<file path="config.mk">
export PLATFORM = ihp-sg13g2
export DESIGN_NAME = addsub_pipe_flat
export DESIGN_NICKNAME = d
export VERILOG_FILES = /design/src/rtl/addsub_pipe_if.sv /design/src/rtl/addsub_pipe.sv /design/src/flat_wrapper.sv
export SDC_FILE = /design/constraint.sdc
export NUM_CORES = 1
export LEC_CHECK = 0
export ABC_AREA = 1
export ABC_CLOCK_PERIOD_IN_PS = 2600
export BUFFER_PORTS_ARGS = -buffer_cell sg13g2_buf_4
export CAP_MARGIN = 5
export CORE_MARGIN = 25
export CORE_UTILIZATION = 60
export CTS_CLUSTER_SIZE = 8
export DETAILED_ROUTE_END_ITERATION = 8
export GPL_TIMING_DRIVEN = 0
export HOLD_SLACK_MARGIN = 0.06
export PLACE_DENSITY = 0.86
export SKIP_CTS_REPAIR_TIMING = 1
export SYNTH_ARGS = -nofsm -noshare
export SYNTH_HDL_FRONTEND = slang
export SYNTH_SLANG_ARGS = --single-unit
</file>
<file path="constraint.sdc">
create_clock -name clk -period 2.6 [get_ports clk]
set_clock_uncertainty 0.2 [all_clocks]
set_input_delay 0.65 -clock clk [delete_from_list [all_inputs] [get_ports clk]]
set_output_delay 0.65 -clock clk [all_outputs]
set_load 0.01 [all_outputs]
</file>
<file path="src/rtl/addsub_pipe_if.sv">
// Operand/result handshake bundle for addsub_pipe.
// The master side offers operands and consumes results; the slave side is the adder.
interface addsub_pipe_if #(
  parameter int WIDTH = 32
);
  logic             in_valid;
  logic             in_ready;
  logic [1:0]       op;
  logic [WIDTH-1:0] a;
  logic [WIDTH-1:0] b;
  logic             cin;
  logic             out_valid;
  logic             out_ready;
  logic [WIDTH-1:0] result;
  logic             c_flag;
  logic             v_flag;
  logic             n_flag;
  logic             z_flag;

  modport master (
    output in_valid, op, a, b, cin, out_ready,
    input  in_ready, out_valid, result, c_flag, v_flag, n_flag, z_flag
  );

  modport slave (
    input  in_valid, op, a, b, cin, out_ready,
    output in_ready, out_valid, result, c_flag, v_flag, n_flag, z_flag
  );
endinterface

</file>
<file path="src/rtl/addsub_pipe.sv">
// Segment-pipelined add/subtract with carry-in modes and C/V/N/Z flags.
// One SEG-bit slice of the carry chain is resolved per stage; all stages advance together.
module addsub_pipe #(
  parameter int WIDTH = 32,
  parameter int SEG   = 8
) (
  input  logic         clk,
  input  logic         reset_n,
  addsub_pipe_if.slave bus
);

  localparam int STAGES = WIDTH / SEG;

  localparam logic [1:0] OP_ADD = 2'b00;
  localparam logic [1:0] OP_SUB = 2'b01;

  // SUB and SBB both use the inverted B operand.
  function automatic logic [WIDTH-1:0] b_transform(input logic [1:0] op,
                                                   input logic [WIDTH-1:0] b);
    return op[0] ? ~b : b;
  endfunction

  function automatic logic carry_seed(input logic [1:0] op, input logic cin);
    logic c0;
    case (op)
      OP_ADD:  c0 = 1'b0;
      OP_SUB:  c0 = 1'b1;
      default: c0 = cin;
    endcase
    return c0;
  endfunction

  logic advance;

  assign advance      = !bus.out_valid || bus.out_ready;
  assign bus.in_ready = advance;

  for (genvar k = 0; k < STAGES; k++) begin : g_stage
    localparam int IN_W = WIDTH - k * SEG;

    logic                   vld_in;
    logic [IN_W-1:0]        a_in;
    logic [IN_W-1:0]        b_in;
    logic                   c_in;
    logic                   z_in;
    logic [SEG:0]           seg_sum;
    logic [(k+1)*SEG-1:0]   r_nxt;
    logic                   z_nxt;
    logic                   vld_p;

    if (k == 0) begin : g_first
      assign vld_in = bus.in_valid;
      assign a_in   = bus.a;
      assign b_in   = b_transform(bus.op, bus.b);
      assign c_in   = carry_seed(bus.op, bus.cin);
      assign z_in   = 1'b1;
      assign r_nxt  = seg_sum[SEG-1:0];
    end else begin : g_next
      assign vld_in = g_stage[k-1].vld_p;
      assign a_in   = g_stage[k-1].g_mid.a_p;
      assign b_in   = g_stage[k-1].g_mid.b_p;
      assign c_in   = g_stage[k-1].g_mid.c_p;
      assign z_in   = g_stage[k-1].g_mid.z_p;
      assign r_nxt  = {seg_sum[SEG-1:0], g_stage[k-1].g_mid.r_p};
    end

    assign seg_sum = {1'b0, a_in[SEG-1:0]} + {1'b0, b_in[SEG-1:0]} + {{SEG{1'b0}}, c_in};
    assign z_nxt   = z_in && (seg_sum[SEG-1:0] == '0);

    always_ff @(posedge clk or negedge reset_n) begin
      if (!reset_n) begin
        vld_p <= 1'b0;
      end else if (advance) begin
        vld_p <= vld_in;
      end
    end

    if (k < STAGES - 1) begin : g_mid
      // ---- stage boundary: carry, done segments and untouched upper operand bits ----
      logic [IN_W-SEG-1:0]  a_p;
      logic [IN_W-SEG-1:0]  b_p;
      logic [(k+1)*SEG-1:0] r_p;
      logic                 c_p;
      logic                 z_p;

      always_ff @(posedge clk) begin
        if (advance) begin
          a_p <= a_in[IN_W-1:SEG];
          b_p <= b_in[IN_W-1:SEG];
          r_p <= r_nxt;
          c_p <= seg_sum[SEG];
          z_p <= z_nxt;
        end
      end
    end else begin : g_last
      // ---- final stage boundary: result and flags drive the outputs directly ----
      logic [WIDTH-1:0] result_p;
      logic             c_p;
      logic             v_p;
      logic             n_p;
      logic             z_p;
      logic             c_msb;

      // sum_msb = a ^ b ^ carry_in, so the carry into the MSB falls out of the sum bit.
      assign c_msb = a_in[SEG-1] ^ b_in[SEG-1] ^ seg_sum[SEG-1];

      always_ff @(posedge clk or negedge reset_n) begin
        if (!reset_n) begin
          result_p <= '0;
          c_p      <= 1'b0;
          v_p      <= 1'b0;
          n_p      <= 1'b0;
          z_p      <= 1'b0;
        end else if (advance) begin
          result_p <= r_nxt;
          c_p      <= seg_sum[SEG];
          v_p      <= c_msb ^ seg_sum[SEG];
          n_p      <= seg_sum[SEG-1];
          z_p      <= z_nxt;
        end
      end
    end
  end

  assign bus.out_valid = g_stage[STAGES-1].vld_p;
  assign bus.result    = g_stage[STAGES-1].g_last.result_p;
  assign bus.c_flag    = g_stage[STAGES-1].g_last.c_p;
  assign bus.v_flag    = g_stage[STAGES-1].g_last.v_p;
  assign bus.n_flag    = g_stage[STAGES-1].g_last.n_p;
  assign bus.z_flag    = g_stage[STAGES-1].g_last.z_p;

endmodule

</file>
<file path="src/flat_wrapper.sv">
// flat-port wrapper written by rule: the top's interface ports become plain ports
module addsub_pipe_flat 
#(
  parameter int WIDTH = 32,
  parameter int SEG   = 8
)
  (clk, reset_n, bus_in_valid, bus_op, bus_a, bus_b, bus_cin, bus_out_ready, bus_in_ready, bus_out_valid, bus_result, bus_c_flag, bus_v_flag, bus_n_flag, bus_z_flag);
  addsub_pipe_if #(.WIDTH(WIDTH)) bus_i ();
  input  logic clk;
  input  logic reset_n;
  input wire logic [$bits(bus_i.in_valid)-1:0] bus_in_valid;
  input wire logic [$bits(bus_i.op)-1:0] bus_op;
  input wire logic [$bits(bus_i.a)-1:0] bus_a;
  input wire logic [$bits(bus_i.b)-1:0] bus_b;
  input wire logic [$bits(bus_i.cin)-1:0] bus_cin;
  input wire logic [$bits(bus_i.out_ready)-1:0] bus_out_ready;
  output wire logic [$bits(bus_i.in_ready)-1:0] bus_in_ready;
  output wire logic [$bits(bus_i.out_valid)-1:0] bus_out_valid;
  output wire logic [$bits(bus_i.result)-1:0] bus_result;
  output wire logic [$bits(bus_i.c_flag)-1:0] bus_c_flag;
  output wire logic [$bits(bus_i.v_flag)-1:0] bus_v_flag;
  output wire logic [$bits(bus_i.n_flag)-1:0] bus_n_flag;
  output wire logic [$bits(bus_i.z_flag)-1:0] bus_z_flag;
  assign bus_i.in_valid = bus_in_valid;
  assign bus_i.op = bus_op;
  assign bus_i.a = bus_a;
  assign bus_i.b = bus_b;
  assign bus_i.cin = bus_cin;
  assign bus_i.out_ready = bus_out_ready;
  assign bus_in_ready = bus_i.in_ready;
  assign bus_out_valid = bus_i.out_valid;
  assign bus_result = bus_i.result;
  assign bus_c_flag = bus_i.c_flag;
  assign bus_v_flag = bus_i.v_flag;
  assign bus_n_flag = bus_i.n_flag;
  assign bus_z_flag = bus_i.z_flag;
  addsub_pipe #(.WIDTH(WIDTH), .SEG(SEG)) u_core (.clk(clk), .reset_n(reset_n), .bus(bus_i));
endmodule
</file>
# Word level (Yosys, flattened, before mapping)
# Cells that the tools add are included.
# op_classes
bitwise_logic,4
reduce_logical,10
addsub,8
muxes,2
n_eq_ne,1
# ops
op,count
$add A8 B8 Y9,4
$add A9 B1 Y9,4
$logic_not A8 Y1,4
$mux W32,1
$not A32 Y32,1
$logic_and A1 B1 Y1,3
$xor A1 B1 Y1,3
$eq A2 B1 Y1 const B,1
$logic_not A2 Y1,1
$pmux W1 S2,1
$logic_not A1 Y1,1
$logic_or A1 B1 Y1,1
# totals
output_inout_bits,38
inputBits,71
register_bits,190
word_cells,49

# Longest topological paths before layout
# Gate-level depths: netlist of the first run.
# depth
depth_word,5
ltp_mapped,19
ltp_nobuf,19

# Worst setup path before layout of the first run
# Ideal clock, no wire load.
# synth_path
path_kind,in2reg
start,input port bus_op[0]
end,register u_core.g_stage[0].g_mid.z_p
t_arrival_ns,1.720
path_slack_ns,0.562
cell_stages,19
setup_time_ns,0.117
required_ns,2.283
path_buffers,1
path_cell_list,buf_16 inv_2 o21ai_1 a21oi_2 o21ai_1 nand2_2 nand2_2 nand2_2 nand2_2 nand2_2 nand2_2 nand2_2 nand2_2 nand2_2 nand2_2 nand2_2 nand2_2 nand2_2 nand2_2
# synth_between
elab_chain_cells,4
elab_cells_between_ends,7
classes_between,add/sub (2); eq/ne (1); mux (2); reduce/logical (2)
# synth_lines
item,line,text
start: declaration,flat_wrapper.sv:12,input wire logic [$bits(bus_i.op)-1:0] bus_op;
$mux W32 (tied with other cells),addsub_pipe.sv:20,return op[0] ? ~b : b;
$add A8 B8 Y9 / $pmux W1 S2 (equally long branches),"addsub_pipe.sv:67, addsub_pipe.sv:25",
$add A9 B1 Y9 (*),addsub_pipe.sv:67,"assign seg_sum = {1'b0, a_in[SEG-1:0]} + {1'b0, b_in[SEG-1:0]} + {{SEG{1'b0}}, c_in};"
$logic_not A8 Y1 (*),addsub_pipe.sv:68,assign z_nxt = z_in && (seg_sum[SEG-1:0] == '0);
end signal: assignment,addsub_pipe.sv:92,z_p <= z_nxt;
end: declaration,addsub_pipe.sv:84,logic z_p;
# Every way passes the cells marked *; elsewhere a longest branch is shown, timed or not.
# A chain may end at the register's enable or synchronous reset.

# Worst setup path after layout of the first run
# layout_path
start,input port bus_out_ready
end,output port bus_in_ready
# layout_between
elab_chain_cells,1
# layout_lines
item,line,text
start: declaration,flat_wrapper.sv:16,input wire logic [$bits(bus_i.out_ready)-1:0] bus_out_ready;
$logic_or A1 B1 Y1,addsub_pipe.sv:35,assign advance = !bus.out_valid || bus.out_ready;
end: declaration,flat_wrapper.sv:17,output wire logic [$bits(bus_i.in_ready)-1:0] bus_in_ready;
# No other way between the ends.

==> impl_results.md, run 1 <==
* Total GRT Usage at 9.668%
* Routed wire length at 31670 um
* Nets at 1270
* Max stage delay cell, worst path: buf_2
* Syn Inst Count at 848
* Tapcell count at 0
* Core ar. at 0.02553 mm2
* Worst Hold Class: register to register
* Delay-heaviest family, CP: buffers and inverters
* Worst Path Arrival at 1.65 ns
* Hold Path Stages at 2
* CP Max Fanout at 8
* Tcrit/Tclk final at 95.97%
* First-pass GRT wire length at 48480 um
* Buffers on Ports at 107
* Io pins at 109
* CP peak stage delay at 0.17 ns
* DP Cell Count at 1148
* Post-Route Utilization at 78.69%
* Non-Filler Instances at 1200
* Area Overhead vs Synth at 28.70%
* Peak supply drop at 9017 uV
* Max Fclk at 400.8 MHz
* Share of cells above drive strength 1 at 16.75%
* Total CTS buffers at 49
* CTS sink count at 189
* Diode count at 0
* Initial antenna violation count at 0
* P_leak at 505.8 nW
* Vias per cell at 5.347
* Top post-synthesis cells by area: dfrbpq_1 59%, nand2_1 6.8%, mux2_1 6.0%
* Max Slew Vio Count at 0
* Overflow after GRT at 0
* GPL Wtd Cong at 0.5111
* Clock-pin slew on the worst setup and hold paths at 0.03 ns
* Width of the die at 211.3 um
* Share of the synthesized area in the top cell type at 59.32%
* Worst-Skew Late Latency at 0.37 ns
* Nature of the critical path startpoint: input port
* Final setup fails at 0
* Post-Syn Area at 0.01561 mm2
* FF+latch count, synth at 189
* Setup TNS at 0 ns
* Max Cap Viol at 0
* Bufs and invs on worst path at 7
* Largest net degree at the start of global routing at 17
* Post-Syn Area per Cell at 18.41 um2
* Initial Util at 61.14%
* Hold Violations, Final at 0
* WP depth at 8
* Antenna Violating Nets Remaining at 0
* Failing checks: fanout limit
* Iteration-0 DRC count of the detailed router at 403
* Residual DRC count at 0
* CTS max path bufs at 3
* Synth warn at 1
* Register area share after synthesis at 59.32%
* Req. time, crit path at 1.75 ns
* CTS tree: built
* Rel. slew slack at 87.01%
* CTS H-tree lvls at 5
* Die Ht at 211.3 um
* PD cells at 596.2 mW/mm2
* RSZ-0062 raised after global routing: false
* Worst setup EP type: output pin
* Synth cell types at 25
* Drt pass-1 iters at 5
* Worst reg-to-reg path cell count at 8
* Status: finished, violations left
* Root buf cell: buf_8
* Pwr Total at 11.98 mW
* DIE AREA at 0.04464 mm2
* Min cycle time layout at 2.495 ns
* Routed WL per cell at 26.39 um
* Via count at 6416
* Worst-margin pin slew at 0.3258 ns
* Largest area contributor in the netlist: dfrbpq_1
* CP Class: input port to output pin
* DP HPWL at 24440 um
* Pins over their fanout limit at 1
* Vias in the first global route at 6749
* Worst path cell trace: buf_4 -> nor2b_1 -> buf_1 -> buf_2 -> inv_2 -> buf_1 -> buf_2 -> buf_4
* FP Rows at 42
==> cells in the mapped netlist <==
master,count
mux2_1,52
o21ai_1,89
nor2b_1,8
buf_1,37
nor2_1,54
inv_1,70
nand2b_1,6
nor3_1,5
a21o_1,1
a22oi_1,3
dfrbpq_1,189
nand2b_2,2
a21oi_2,1
buf_16,1
nand2_2,35
nand3_1,11
inv_2,1
xnor2_1,33
xor2_1,51
buf_2,2
or2_1,1
a21oi_1,48
tiehi,1
nand2_1,146
nand3b_1,1
==> worst min-delay path: stages, from the launching register on <==
cell	delay, ns
dfrbpq_1	0.17
nand2_1	0.04
o21ai_1	0.04
==> final timing paths <==
kind / from / to / slack (ns)
worst max-delay path: bus_out_ready / bus_in_ready / 0.10
worst max register to register: u_core.bus.out_valid / u_core.g_stage[2].g_mid.a_p[5] / 0.60
worst min register to register: u_core.g_stage[0].g_mid.b_p[11] / u_core.g_stage[0].g_mid.b_p[11] / 0.09
worst min-delay path: u_core.g_stage[0].g_mid.b_p[11] / u_core.g_stage[0].g_mid.b_p[11] / 0.09
min in group asynchronous: reset_n / u_core.bus.result[17] / 0.54
max in group asynchronous: reset_n / u_core.bus.c_flag / 1.35
==> per-layer routing <==
layer	track usage (%)	vias up	routed length [um]
Metal5	0	-	20
Metal4	0.3624	3	1255
Metal3	14.00	141	12540
Metal2	25.62	2852	17850
Metal1	-	3420	-
==> final cells by class <==
type                            count  area (um2)
Clock buffer                       49        1504
Clock inverter                      3       16.33
Sequential cell                   189        9259
Buffer                             40       332.0
Inverter                           71       390.1
Tie cell                          150        1089
Timing Repair Buffer              151        1876
Fill cell                         960        5441
Multi-Input combinational cell    547        5621
==> report_power, final <==
part | internal [mW] | switching (mW) | total [mW]
Clock | 1.83 | 0.877 | 2.71
Sequential | 5.67 | 0.459 | 6.13
Combinational | 1.43 | 1.71 | 3.14
==> metrics by stage <==
| stage | hold WS (ns) | area, um2 | setup slack, ns |
|---|---|---|---|
| 2_1_floorplan | 0.06299 | 16690 | 0.5623 |
| 3_5_place_dp | 0.08075 | 18560 | -0.1819 |
| 3_3_place_gp | 0.07741 | 18240 | -0.03376 |
| 5_1_grt | 0.1037 | 20090 | 0.03274 |
| 4_1_cts | 0.08875 | 20080 | -0.1854 |
| 6_report | 0.08704 | 20090 | 0.1047 |
==> logic make-up (layout without fill, tap and decap cells) <==
group,Yosys count,after routing,synth area share (%)
flops,189,189,59.32
buf+inv,111,314,4.615
other cells,1,150,0.04650
mux,52,52,6.045
compound gates,142,142,8.346
xor+xnor,84,84,7.812
simple gates,269,269,13.81
==> state kept, by name, indices dropped and copies added, names as in the netlist, 3 cells and up <==
signal / cells
u_core.g_stage.g_mid.a_p: 48
u_core.g_stage.g_mid.r_p: 48
u_core.g_stage.vld_p: 3
u_core.g_stage.g_mid.z_p: 3
u_core.g_stage.g_mid.b_p: 48
u_core.bus.result: 31
u_core.g_stage.g_mid.c_p: 3
==> placed cells by master, fill, tap and decap left out <==
master	netlist	final
xor2_1	51	51
o21ai_1	89	89
buf_2	2	4
nand3b_1	1	1
a21o_1	1	1
buf_16	1	17
inv_1	70	72
xnor2_1	33	33
dfrbpq_1	189	189
nor2_1	54	54
nand2b_1	6	6
buf_4	0	107
mux2_1	52	52
nand2_2	35	35
nor2b_1	8	8
tiehi	1	150
buf_8	0	33
a21oi_1	48	48
a22oi_1	3	3
inv_2	1	2
nand2_1	146	146
a21oi_2	1	1
nor3_1	5	5
nand2b_2	2	2
buf_1	37	79
or2_1	1	1
nand3_1	11	11
(Power assumes the default switching activity.)
==> run 2, diff against run 1 <==
--- a/config.mk
+++ b/config.mk
@@ -15,7 +15,7 @@
 export DETAILED_ROUTE_END_ITERATION = 8
 export GPL_TIMING_DRIVEN = 0
 export HOLD_SLACK_MARGIN = 0.06
-export PLACE_DENSITY = 0.86
+export PLACE_DENSITY = 0.91
 export SKIP_CTS_REPAIR_TIMING = 1
 export SYNTH_ARGS = -nofsm -noshare
 export SYNTH_HDL_FRONTEND = slang
==> run 2 against run 1 <==
  * The flow still finishes with violations (fanout limit)
  * Final cell count is the same
  * Routed wire length up 5.4%
  * Global-route usage grew 0.40 points
  * Hold slack worse by 0.0012 ns
  * Die area unchanged
  * Register-to-register slack improved by 0.05 ns
  * Largest cell class unchanged
  * Largest power group unchanged
==> impl_results.md, run 2 (synthesis results as in run 1) <==
* Largest net degree at the start of global routing at 17
* DIE AREA at 0.04464 mm2
* Share of cells above drive strength 1 at 16.75%
* Initial antenna violation count at 0
* Regs by FF count: u_core.g_stage.g_mid.a_p (48), u_core.g_stage.g_mid.b_p (48), u_core.g_stage.g_mid.r_p (48)
* Worst-margin pin slew at 0.3277 ns
* Worst Hold Class: register to register
* GPL Wtd Cong at 0.5019
* DP Worst Slack at -0.1624 ns
* Vias per cell at 5.593
* Min cycle time layout at 2.491 ns
* Width of the die at 211.3 um
* Diode count at 0
* RSZ-0062 raised after global routing: false
* Total CTS buffers at 49
* Peak supply drop at 14350 uV
* Routed wire length at 33390 um
* Pins over their fanout limit at 1
* Status: finished, violations left
* Nature of the critical path startpoint: input port
* Pwr Total at 12.08 mW
* Root buf cell: buf_8
* CTS H-tree lvls at 5
* P_leak at 513.7 nW
* Internal power at 8.926 mW
* Hold Path Stages at 2
* FP Rows at 42
* Io pins at 109
* Routed WL per cell at 27.83 um
* Initial Util at 61.14%
* Flop2flop setup slack at 0.65 ns
* Drt pass-1 iters at 5
* CTS tree: built
* CP Class: input port to output pin
* Hold Violations, Final at 0
* Worst Path Arrival at 1.64 ns
* Net Switching at 3.156 mW
* First-pass GRT wire length at 50210 um
* Total GRT Usage at 10.07%
* Max Fclk at 401.4 MHz
* Buffers on Ports at 107
* CP Max Fanout at 8
* Sw frac at 26.12%
* Failing checks: fanout limit
* Final setup fails at 0
* Die Ht at 211.3 um
* Flop pwr share at 50.9%
* CTS max path bufs at 3
* Area Overhead vs Synth at 28.70%
* Most common cell after layout, fill and taps aside: dfrbpq_1
* Antenna Violating Nets Remaining at 0
* Overflow after GRT at 0
* Rel. slew slack at 86.93%
* Via count at 6712
* DP HPWL at 24850 um
* Req. time, crit path at 1.75 ns
* Worst-Skew Late Latency at 0.38 ns
* Commonest non-fill, non-tap cells in the layout: 189 x dfrbpq_1, 150 x tiehi, 146 x nand2_1
* Worst setup margin at 0.1090 ns
* Worst reg-to-reg path cell count at 9
* Core ar. at 0.02553 mm2
* Clock-pin slew on the worst setup and hold paths at 0.03 ns
* Vias in the first global route at 6721
* Setup TNS at 0 ns
* Clk pwr share at 22.6%
* Iteration-0 DRC count of the detailed router at 483
* Tcrit/Tclk final at 95.81%
* Nets at 1270
* Comb power frac at 26.5%
* Max Cap Viol at 0
* Residual DRC count at 0
* CTS sink count at 189
* PD cells at 601.5 mW/mm2
* Max Slew Vio Count at 0
* Tapcell count at 0
* Worst setup EP type: output pin
[run 2: cell counts in the layout (fill, tap and decap cells not counted)]
No cell type changed its count.
[run 2: power groups by stage]
stage / sequential, mW / clock [mW] / combinational, mW
floorplan: 6.06 / 0 / 1.99
global placement: 6.10 / 0 / 2.83
detailed placement: 6.15 / 0 / 3.08
CTS: 6.16 / 2.73 / 3.18
global route: 6.24 / 2.86 / 3.52
finish: 6.15 / 2.73 / 3.20
[run 2: final timing paths]
| path | start | end |
|---|---|---|
| max | bus_out_ready | bus_in_ready |
| min | u_core.g_stage[0].g_mid.b_p[16] | u_core.g_stage[0].g_mid.b_p[16] |
| max reg2reg | u_core.bus.out_valid | u_core.g_stage[0].g_mid.a_p[18] |
| min reg2reg | u_core.g_stage[0].g_mid.b_p[16] | u_core.g_stage[0].g_mid.b_p[16] |
| max in group asynchronous | reset_n | u_core.bus.c_flag |
| min in group asynchronous | reset_n | u_core.bus.result[18] |
[run 2: cell type report]
class / instances / area [um2]
tie: 150 / 1089
clock buffer: 49 / 1504
fill: 928 / 5441
inverter: 71 / 390.1
multi-input combinational: 547 / 5621
clock inverter: 3 / 16.33
buffer: 40 / 332.0
sequential: 189 / 9259
timing repair buffer: 151 / 1876
[run 2: critical path, cell delays in order]
cell     delay [ns]
buf_4          0.07
nor2b_1        0.03
buf_1          0.12
buf_2          0.17
inv_2          0.15
buf_1          0.17
buf_2          0.16
buf_4          0.13
[run 2: routing by layer]
layer	routed length [um]	share of wire (%)	vias to the layer above	GRT usage, %
Metal1	-	-	3424	-
Metal2	18670	56	3050	27.41
Metal3	12800	38	236	13.77
Metal4	1879	5.6	2	0.5778
Metal5	44	0.13	-	0.09325
[run 2: stage by stage]
| step | hold slack [ns] | instance area [um2] | util, % | instances |
|---|---|---|---|---|
| floorplan | 0.06299 | 16690 | - | 997 |
| global placement | 0.07710 | 18240 | 71.46 | 1104 |
| detailed placement | 0.08054 | 18560 | 72.71 | 1148 |
| CTS | 0.08933 | 20080 | 78.66 | 1200 |
| global route | 0.1009 | 20090 | 78.69 | 1200 |
| finish | 0.08585 | 20090 | 78.69 | 1200 |
==> run 3, diff against run 2 <==
--- a/config.mk
+++ b/config.mk
@@ -16,6 +16,7 @@
 export GPL_TIMING_DRIVEN = 0
 export HOLD_SLACK_MARGIN = 0.06
 export PLACE_DENSITY = 0.91
+export REMOVE_ABC_BUFFERS = 1
 export SKIP_CTS_REPAIR_TIMING = 1
 export SYNTH_ARGS = -nofsm -noshare
 export SYNTH_HDL_FRONTEND = slang
==> run 3 against run 2 <==
  * The flow still finishes with violations (fanout limit)
  * Critical path depth increased by 1
  * Hold slack worse by 0.0036 ns
  * Routed wire length shrank 20%
  * Largest cell class unchanged
  * Die area unchanged
  * Largest power group unchanged
  * Via count fell by 9.6%
  * Sequential share of layout area increased by 0.31 points
  * Clock power decreased by 1%
  * Maximum frequency grew 2.1%
  * Register-to-register slack better by 0.09 ns
  * Worst setup slack gained 0.052 ns
  * Design area shrank 0.68%
==> impl_results.md, run 3 (synthesis results as in run 1) <==
* Hold Violations, Final at 0
* Diode count at 0
* Regs by FF count: u_core.g_stage.g_mid.a_p (48), u_core.g_stage.g_mid.b_p (48), u_core.g_stage.g_mid.r_p (48)
* Hold Path Stages at 1
* Via count at 6070
* Worst-Skew Late Latency at 0.37 ns
* Req. time, crit path at 1.75 ns
* Failing checks: fanout limit
* Tapcell count at 0
* Max stage delay cell, worst path: buf_1
* P_leak at 505.9 nW
* Total CTS buffers at 49
* RR Endpoint: u_core.bus.z_flag
* Iteration-0 DRC count of the detailed router at 306
* Status: finished, violations left
* Die Ht at 211.3 um
* Antenna Violating Nets Remaining at 0
* Max Fclk at 410.0 MHz
* CP Class: input port to output pin
* Tcrit/Tclk final at 93.80%
* PD cells at 589.0 mW/mm2
* Rel. slew slack at 89.80%
* Worst path cell trace: buf_4 -> nor2b_1 -> buf_2 -> buf_2 -> buf_1 -> inv_1 -> buf_1 -> buf_1 -> buf_4
* Commonest non-fill, non-tap cells in the layout: 189 x dfrbpq_1, 150 x tiehi, 146 x nand2_1
* Residual DRC count at 0
* CP endpoint: bus_in_ready
* Max Slew Vio Count at 0
* Critical path origin: bus_out_ready
* Final hold slack at 0.08230 ns
* Width of the die at 211.3 um
* WP depth at 9
* CTS H-tree lvls at 5
* Area Overhead vs Synth at 27.83%
* Max Cap Viol at 0
* Reg2reg start: u_core.bus.out_valid
* CTS sink count at 189
* CP peak stage delay at 0.17 ns
* Delay-heaviest family, CP: buffers and inverters
* Worst-margin pin slew at 0.2558 ns
* Worst setup EP type: output pin
* Vias in the first global route at 6334
* Io pins at 109
* CTS max path bufs at 3
* Clock-pin slew on the worst setup and hold paths at 0.03 ns
* Vias per cell at 5.118
* RSZ-0062 raised after global routing: false
* FP Rows at 42
* Pins over their fanout limit at 1
* CP Max Fanout at 5
* Initial antenna violation count at 0
* GPL Wtd Cong at 0.5114
* Initial Util at 61.14%
* Min cycle time layout at 2.439 ns
* Routed wire length at 26770 um
* DP HPWL at 20610 um
* Routed WL per cell at 22.57 um
* Most common cell after layout, fill and taps aside: dfrbpq_1
* Nature of the critical path startpoint: input port
* Worst Path Arrival at 1.59 ns
* Peak supply drop at 27250 uV
* Root buf cell: buf_8
* Final setup fails at 0
* Post-Route Utilization at 78.15%
* Core ar. at 0.02553 mm2
* Share of cells above drive strength 1 at 16.78%
* Flop2flop setup slack at 0.74 ns
* DIE AREA at 0.04464 mm2
* CTS tree: built
* Bufs and invs on worst path at 8
* Non-Filler Instances at 1186
* Drt pass-1 iters at 4
* Overflow after GRT at 0
* Worst reg-to-reg path cell count at 13
* First-pass GRT wire length at 41820 um
* Nets at 1256
* Total GRT Usage at 8.098%
* HP Start: u_core.g_stage[2].vld_p
* Buffers on Ports at 108
* Largest net degree at the start of global routing at 17
* DP Cell Count at 1134
* Most frequent cell on the critical path: buf_1
* Worst Hold Class: register to register
* Filler cell count in the final layout at 1020
run 3: metrics by stage:
step,power [mW],setup WS (ns),area (um2),TNS (ns)
after floorplan,8.452,-7.451,16360,-948.94
after global placement,8.600,-11.68,17920,-1432.17
after detailed placement,9.049,-0.3087,18430,-1.312
after CTS,11.81,0.01235,19950,0
after global routing,12.33,0.002406,19950,0
final,11.75,0.1612,19950,0
run 3: how the worst min path moves through the flow:
stage,end,slack (ns)
2_1_floorplan,u_core.bus.out_valid,0.06
3_5_place_dp,u_core.bus.out_valid,0.08
4_1_cts,u_core.g_stage[0].g_mid.b_p[23],0.09
6_report,u_core.bus.out_valid,0.08
3_3_place_gp,u_core.g_stage[0].g_mid.b_p[18],0.08
5_1_grt,u_core.g_stage[0].g_mid.b_p[15],0.1
run 3: final cells by class:
class	count	area, um2	area share (%)
Clock buffer	49	1504	7.539
Clock inverter	3	16.33	0.08185
Inverter	71	388.3	1.946
Multi-Input combinational cell	547	5621	28.17
Sequential cell	189	9259	46.41
Tie cell	150	1089	5.457
Timing Repair Buffer	177	2074	10.39
run 3: per-layer routing:
metal   track usage (%)  routed length [um]  vias to the layer above
Metal3            10.76                9802                       91
Metal1                -                   -                     3397
Metal2            23.00               16170                     2582
Metal4                0                 798                        0
Metal5                0                   0                        -
run 3: report_power, final:
part / internal, mW / total (mW) / switching (mW)
Sequential: 5.67 / 6.12 / 0.448
Clock: 1.83 / 2.69 / 0.865
Combinational: 1.40 / 2.94 / 1.53
Total: 8.90 / 11.8 / 2.85
run 3: worst reg2reg max path, stage delays in order (launching register included):
cell,delay [ns]
dfrbpq_1,0.19
nor2b_1,0.08
buf_2,0.10
buf_1,0.12
buf_1,0.11
buf_1,0.13
a21oi_1,0.14
nand3_1,0.11
nor3_1,0.14
nor2b_1,0.13
nand2b_1,0.07
nor2_1,0.07
nand3_1,0.09
nand2_1,0.04
